--- src/rtl/serial_pkg.sv ---
// Shared definitions for the serial link transmitter and receiver.
package serial_pkg;

    typedef enum logic [1:0] {
        IDLE  = 2'd0,
        START = 2'd1,
        DATA  = 2'd2,
        STOP  = 2'd3
    } tx_state_t;

    localparam logic LINE_IDLE  = 1'b1;
    localparam logic LINE_START = 1'b0;

    localparam int unsigned DATA_WIDTH = 4;

endpackage

--- src/rtl/piso_shift_reg.sv ---
// Parallel-load, shift-right register presenting its LSB as the serial bit.
module piso_shift_reg
    import serial_pkg::*;
#(
    parameter int unsigned WIDTH = DATA_WIDTH
) (
    input  logic             clk,
    input  logic             reset,
    input  logic             load,
    input  logic             shift,
    input  logic [WIDTH-1:0] d,
    output logic             ser
);

    logic [WIDTH-1:0] shreg;

    // Load has priority over shift; zeros fill from the top.
    always_ff @(posedge clk) begin
        if (reset) begin
            shreg <= '0;
        end else if (load) begin
            shreg <= d;
        end else if (shift) begin
            shreg <= {1'b0, shreg[WIDTH-1:1]};
        end
    end

    assign ser = shreg[0];

endmodule

--- src/rtl/serial_tx.sv ---
// Framed serial transmitter: start bit, WIDTH data bits LSB-first, STOP_BITS stop bits.
module serial_tx
    import serial_pkg::*;
#(
    parameter int unsigned WIDTH     = DATA_WIDTH,
    parameter int unsigned STOP_BITS = 1
) (
    input  logic             clk,
    input  logic             reset,
    input  logic [WIDTH-1:0] d,
    input  logic             load_valid,
    output logic             load_ready,
    output logic             sout,
    output logic             busy,
    output logic             done
);

    localparam int unsigned     CNT_W     = $clog2(WIDTH);
    localparam logic [CNT_W-1:0] LAST_BIT  = CNT_W'(WIDTH - 1);
    localparam logic             LAST_STOP = 1'(STOP_BITS - 1);

    tx_state_t        state;
    logic [CNT_W-1:0] bit_cnt;
    logic             stop_cnt;
    logic             accept;
    logic             shift_en;
    logic             ser_bit;

    assign load_ready = (state == IDLE) && !reset;
    assign accept     = load_valid && load_ready;
    // START shift pre-positions bit 1 so sout can be registered one edge ahead.
    assign shift_en   = (state == START) || (state == DATA);

    piso_shift_reg #(
        .WIDTH (WIDTH)
    ) u_piso (
        .clk   (clk),
        .reset (reset),
        .load  (accept),
        .shift (shift_en),
        .d     (d),
        .ser   (ser_bit)
    );

    always_ff @(posedge clk) begin
        if (reset) begin
            state    <= IDLE;
            sout     <= LINE_IDLE;
            busy     <= 1'b0;
            done     <= 1'b0;
            bit_cnt  <= '0;
            stop_cnt <= 1'b0;
        end else begin
            done <= 1'b0;
            case (state)
                IDLE: begin
                    if (accept) begin
                        state   <= START;
                        sout    <= LINE_START;
                        busy    <= 1'b1;
                        bit_cnt <= '0;
                    end
                end
                START: begin
                    state <= DATA;
                    sout  <= ser_bit;
                end
                DATA: begin
                    if (bit_cnt == LAST_BIT) begin
                        state    <= STOP;
                        sout     <= LINE_IDLE;
                        stop_cnt <= 1'b0;
                    end else begin
                        sout    <= ser_bit;
                        bit_cnt <= bit_cnt + CNT_W'(1);
                    end
                end
                STOP: begin
                    if (stop_cnt == LAST_STOP) begin
                        state <= IDLE;
                        busy  <= 1'b0;
                        done  <= 1'b1;
                    end else begin
                        stop_cnt <= stop_cnt + 1'b1;
                    end
                end
                default: begin
                    state <= IDLE;
                    sout  <= LINE_IDLE;
                    busy  <= 1'b0;
                end
            endcase
        end
    end

endmodule

--- config.mk ---
export PLATFORM = asap7
export DESIGN_NAME = serial_tx
export DESIGN_NICKNAME = d
export VERILOG_FILES = /design/src/rtl/serial_pkg.sv /design/src/rtl/piso_shift_reg.sv /design/src/rtl/serial_tx.sv
export SDC_FILE = /design/constraint.sdc
export NUM_CORES = 1
export LEC_CHECK = 0
export ABC_AREA = 1
export BUFFER_PORTS_ARGS = -buffer_cell BUFx2_ASAP7_75t_R
export CELL_PAD_IN_SITES_DETAIL_PLACEMENT = 1
export CELL_PAD_IN_SITES_GLOBAL_PLACEMENT = 1
export CORE_MARGIN = 2
export CORE_UTILIZATION = 46
export CORNER = WC
export DETAILED_ROUTE_END_ITERATION = 6
export GPL_TIMING_DRIVEN = 0
export PLACE_DENSITY_LB_ADDON = 0.1
export REMOVE_ABC_BUFFERS = 1
export SYNTH_ARGS = -nofsm -noshare
export SYNTH_HDL_FRONTEND = slang
export SYNTH_HIERARCHICAL = 1
export SYNTH_MINIMUM_KEEP_SIZE = 0
export SYNTH_SLANG_ARGS = --single-unit
--- constraint.sdc ---
# times in ps, capacitances in fF
create_clock -name clk -period 630 [get_ports clk]
set_input_delay 31.5 -clock clk [delete_from_list [all_inputs] [get_ports clk]]
set_output_delay 31.5 -clock clk [all_outputs]
set_load 2 [all_outputs]
# After elaboration in Yosys (flattened, before gate mapping)

Cells that the tools add are included.

Memories kept: 0
Bits in latches: 0
Flip-flop bits (word level): 12
ROM bits: 0
Memory bits (writable): 0
Input port bits: 7

Shifts and indexed selects: 0
Add/sub/neg operators: 2
Div/mod/pow operators: 0
Bitwise operators: 1
Equality and inequality tests: 8
Multiplexer cells: 19
Reductions and logical operators: 16
Multipliers: 0
Order comparisons: 0

Operator list:

| kind                                                   | number |
|---|---|
| 2-to-1 mux 2 bit                                       | 5 |
| AND reduction 3 bit                                    | 3 |
| 2-to-1 mux 4 bit                                       | 2 |
| case mux 2 bit (4 select lines)                        | 1 |
| nonzero test 2 bit                                     | 4 |
| 2-to-1 mux 1 bit                                       | 7 |
| equality test 2 bit (second input constant)            | 3 |
| inequality test 2 bit (second input constant)          | 3 |
| case mux 1 bit (2 select lines)                        | 2 |
| case mux 2 bit (2 select lines)                        | 1 |
| AND reduction 2 bit                                    | 2 |
| case mux 1 bit (3 select lines)                        | 1 |
| nonzero test 3 bit                                     | 1 |
| adder 2 x 1 -> 2 bit (second input constant)           | 1 |
| equality test 2 x 1 -> 1 bit (second input constant)   | 1 |
| logical AND 1 bit                                      | 2 |
| zero test 2 bit                                        | 1 |
| inequality test 2 x 1 -> 1 bit (second input constant) | 1 |
| OR reduction 2 bit                                     | 1 |
| adder 1 bit (second input constant)                    | 1 |
| zero test 1 bit                                        | 1 |
| logical OR 1 bit                                       | 1 |
| NOT 1 bit                                              | 1 |

# Depth between registers and ports, before layout

Depth in word-level cells: 5
Depth in mapped cells: 8
Depth with buffers taken out: 7

# Hierarchy

The synthesis kept the hierarchy.

Modules (own cells, without submodules):

| module         | area each (µm²) | times used | cells each | seq. area each (µm²) |
|---|---|---|---|---|
| serial_tx      | 5.642           | 1          | 43         | 2.041 |
| piso_shift_reg | 3.310           | 1          | 27         | 1.166 |

# Least setup slack after synthesis

No wires, ideal clock.

Path type: reg-to-reg
Start point: register state[1]
End point: register u_piso.shreg[1]
Data arrival time: 294.7 ps
Path buffers: 1
Stages on the path, launching flop included: 7
Required time: 600.0 ps
Period minus slack after synthesis: 324.8 ps
Setup time: 30.0 ps
Slack: 305.2 ps
Cells stage by stage: DFFHQNx1 -> AND2x4 -> NAND3x2 -> INVx4 -> BUFx6f -> OR3x1 -> AOI21x1

Longest elaborated chain between the ends: 4

Ends and longest elaborated chain:

| item                                                   | RTL line             | source |
|---|---|---|
| start, declared                                        | serial_tx.sv:22      | `tx_state_t state;` |
| start signal, assigned                                 | serial_tx.sv:47      | `state <= IDLE;` |
| start signal, assigned                                 | serial_tx.sv:58      | `state <= START;` |
| start signal, assigned                                 | serial_tx.sv:65      | `state <= DATA;` |
| zero test 2 bit (*)                                    | serial_tx.sv:29      | `assign load_ready = (state == IDLE) && !reset;` |
| logical AND 1 bit (*)                                  | serial_tx.sv:29      |  |
| logical AND 1 bit (*)                                  | serial_tx.sv:30      | `assign accept = load_valid && load_ready;` |
| net accept                                             | serial_tx.sv:25      | `logic accept;` |
| 2-to-1 mux 4 bit or nonzero test 2 bit (tied branches) | --                   |  |
| end signal, assigned                                   | piso_shift_reg.sv:24 | `shreg <= {1'b0, shreg[WIDTH-1:1]};` |
| end, declared                                          | piso_shift_reg.sv:15 | `logic [WIDTH-1:0] shreg;` |

Mark *: on every way through the listed nets, which the timed path passes. The rest lies on a longest branch.
A chain may end at the register's enable or synchronous reset.

# Final worst setup path

Start point: register state[1]
End point: register u_piso.shreg[0]

The elaborated chain is that of the path after synthesis.

==> results.py <==
metrics = {
    "clocking": {
        "cts.path.max_buffers": 2,
        "cts_sinks": 11,
        "cts-root-buf": "BUFx2",
        "tritoncts.num_buffers": 3,
        "clkTransAtPathRegs_ps": 35,
        "tritoncts": "done",
        "worstSkewPairLatency_ps": 60,
        "htree_levels": 1,
    },
    "logic_synthesis": {
        "netlist_instances": 70,
        "ys_seq_elements": 11,
        "synth_area_um2": 8.95,
        "avgSynthCellArea_um2": 0.128,
        "yosys.cell_types.count": 19,
        "ys_seq_area_share_pct": 35.8,
        "synth-warning-count": 33,
    },
    "power_and_ir_drop": {
        "p_sw_w": 0.0000159,
        "pwr-share-clk_pct": 23.3,
        "pwr-share-seq_pct": 45.7,
        "internal-power_w": 0.0000295,
        "ir_drop_mv": 1.15,
        "p_per_area_nw_per_um2": 4280,
        "p_sw_share_pct": 34.9,
        "share_comb_of_total_power_pct": 31.0,
        "leakagePower_nw": 116,
    },
    "worst_hold_path": {
        "min_path_type": "primary input to flip-flop",
        "hold_path_depth": 2,
    },
    "worst_setup_path": {
        "max_stage_delay_ps": 118,
        "startpoint": "state[1]",
        "r2r-end": "u_piso/shreg[0]",
        "critPathCapture": "u_piso/shreg[0]",
        "cp.depth": 7,
        "worstPathCellList": "AND2x4, NAND3x2, INVx4, INVx1, NAND2x1, OAI21x1, AOI21x1",
        "path_class": "flip-flop to flip-flop",
        "cp-end-kind": "flip-flop",
        "worst-path-buf-inv": 2,
        "critPathMaxFanout": 14,
        "critPathLaunchType": "flip-flop",
        "crit_family": "flip-flops",
        "crit_arrival_ps": 395,
        "rr_worst_depth": 7,
        "worst_path_max_delay_cell": "DFFHQNx1",
        "timing.rr.start": "state[1]",
        "critPathRequiredTime_ps": 666,
        "r2r_slack_ps": 271,
    },
    "placed_design": {
        "io_buffers": 10,
        "gp_congestion": 0.497,
        "hpwlAfterDp_um": 117,
    },
    "timing": {
        "fmax_mhz": 2790,
        "setup_tns_ps": 0,
        "finalSetupViolCount": 0,
        "hold_viol": 0,
        "rsz0062_at_grt": "false",
        "fin_skew_ps": 5.15,
        "fin_crit_sh_pct": 56.9,
        "relSlewSlack_pct": 68.6,
        "timing.final.crit_period_ps": 359,
        "drv_slew": 0,
        "worst_pin_slew_ps": 100,
    },
    "detailed_routing": {
        "first_iter_violations": 13,
        "wl_per_cell_um": 1.29,
        "vias": 547,
        "routed_wl_um": 146,
        "route.detailed.drc": 0,
        "vias_per_cell": 4.84,
        "ant_nets": 0,
        "drt_pass1_iterations": 2,
    },
    "layout": {
        "register_area_um2": 3.21,
        "mostFrequentLayoutCells": "15 x BUFx2, 11 x INVx1, 11 x DFFHQNx1",
        "drive_above_1_share_pct": 31.3,
        "antenna_cells": 0,
        "multi_input_area_um2": 4.81,
        "post-route-util_pct": 60.8,
        "nFillCells": 148,
        "areaGrowthSynthToFinish_pct": 18.7,
        "finalNetCount": 91,
        "layout_commonest_cell": "BUFx2",
    },
    "floorplanning": {
        "io_pins": 11,
        "start_util_pct": 51.2,
        "std_cell_rows": 15,
        "die_w_um": 8.41,
        "fp.dieArea_um2": 70.7,
        "die_h_um": 8.41,
        "core_area_um2": 17.5,
    },
    "flow_run": {
        "max_cap_violations": 0,
    },
    "global_route": {
        "grtUsageTotal_pct": 2.98,
        "grt_pass1_wl_um": 258,
        "overflow": 0,
        "grt_max_degree": 15,
        "grt_pass1_vias": 613,
    },
    "run_status": {
        "outcome": "finished, final reports clean",
    },
}
area by class of cell:
cell class	instances	area share (%)
multi-input combinational	44	45.3
tap	30	8.23
timing repair buffer	11	7.54
inverter	13	6.04
clock buffer	4	2.74
sequential	11	30.2
cells by family after synthesis:
kind of cell,count (synthesis),synth area share (%)
flip-flops,11,35.8
buffers and inverters,15,10.4
AO/OA/AOI/OAI,16,21.3
AND/OR/NAND/NOR,28,32.4
power by group through the flow:
stage	Clock (W)	Sequential, W	Combinational, W
2_1_floorplan	0	0.0000212	0.0000114
3_3_place_gp	0	0.0000214	0.0000140
3_5_place_dp	0	0.0000214	0.0000142
4_1_cts	0.0000108	0.0000208	0.0000142
5_1_grt	0.0000114	0.0000209	0.0000150
6_report	0.0000106	0.0000208	0.0000141
worst min-delay path by stage:
stage / start / to / slack, ps
2_1_floorplan: reset / bit_cnt[0] / 23
3_3_place_gp: d[3] / u_piso/shreg[3] / 70
3_5_place_dp: d[3] / u_piso/shreg[3] / 71
4_1_cts: d[3] / u_piso/shreg[3] / 2
5_1_grt: reset / u_piso/shreg[3] / 17
6_report: reset / u_piso/shreg[2] / 19
routing by layer:
metal / track usage [%] / up-vias / wire, um
M1: - / 243 / -
M2: 5.57 / 277 / 59
M3: 5.35 / 19 / 65
M4: 1.83 / 8 / 11
M5: 1.97 / 0 / 9
M6: 0 / 0 / 0
M7: 0 / - / 0
cells in the mapped netlist:
cell	number	area share, %
OR3x1	4	3.9
AND3x1	1	0.98
AND2x4	1	1.6
OAI21x1	5	6.5
INVx3	1	0.81
BUFx6f	2	3.3
AO21x2	1	1.1
NAND3x2	1	3.3
NOR2x2	1	1.6
INVx1	11	5.4
NOR2x1	7	6.8
NOR3x1	1	1.8
NAND2x2	1	1.6
AND2x2	4	3.9
DFFHQNx1	11	36
AOI21x1	9	12
INVx4	1	0.98
AOI211x1	1	2.0
NAND2x1	7	6.8
worst register-to-register path, delay by kind of cell (launching register included):
| family | cells | stage delay [ps] |
|---|---|---|
| buf+inv | 2 | 53 |
| compound gates | 2 | 48 |
| simple gates | 3 | 116 |
| flops | 1 | 118 |
through the flow:
step	std cells	worst slack (ps)	hold slack [ps]	instance area [um^2]	total power, W
finish	113	271	18.7	10.6	0.0000455
floorplan	68	300	22.8	8.66	0.0000326
detailed placement	108	278	70.6	10.3	0.0000357
global placement	108	277	69.6	10.3	0.0000354
global route	113	257	16.8	10.6	0.0000473
CTS	112	271	1.64	10.6	0.0000459
flip-flops by register name, summed over array words and instances, names as in the netlist:
register,count
state,2
u_piso/shreg,4
done,1
sout,1
busy,1
bit_cnt,2
timing repair:
item | in CTS | in global routing
endpoints found under the hold margin | 0 | 1
setup buffers | 0 | 0
endpoints found under the setup margin | 0 | 0
gates resized for setup | 0 | 0
hold buffers | 0 | 1
(Power assumes the default switching activity.)
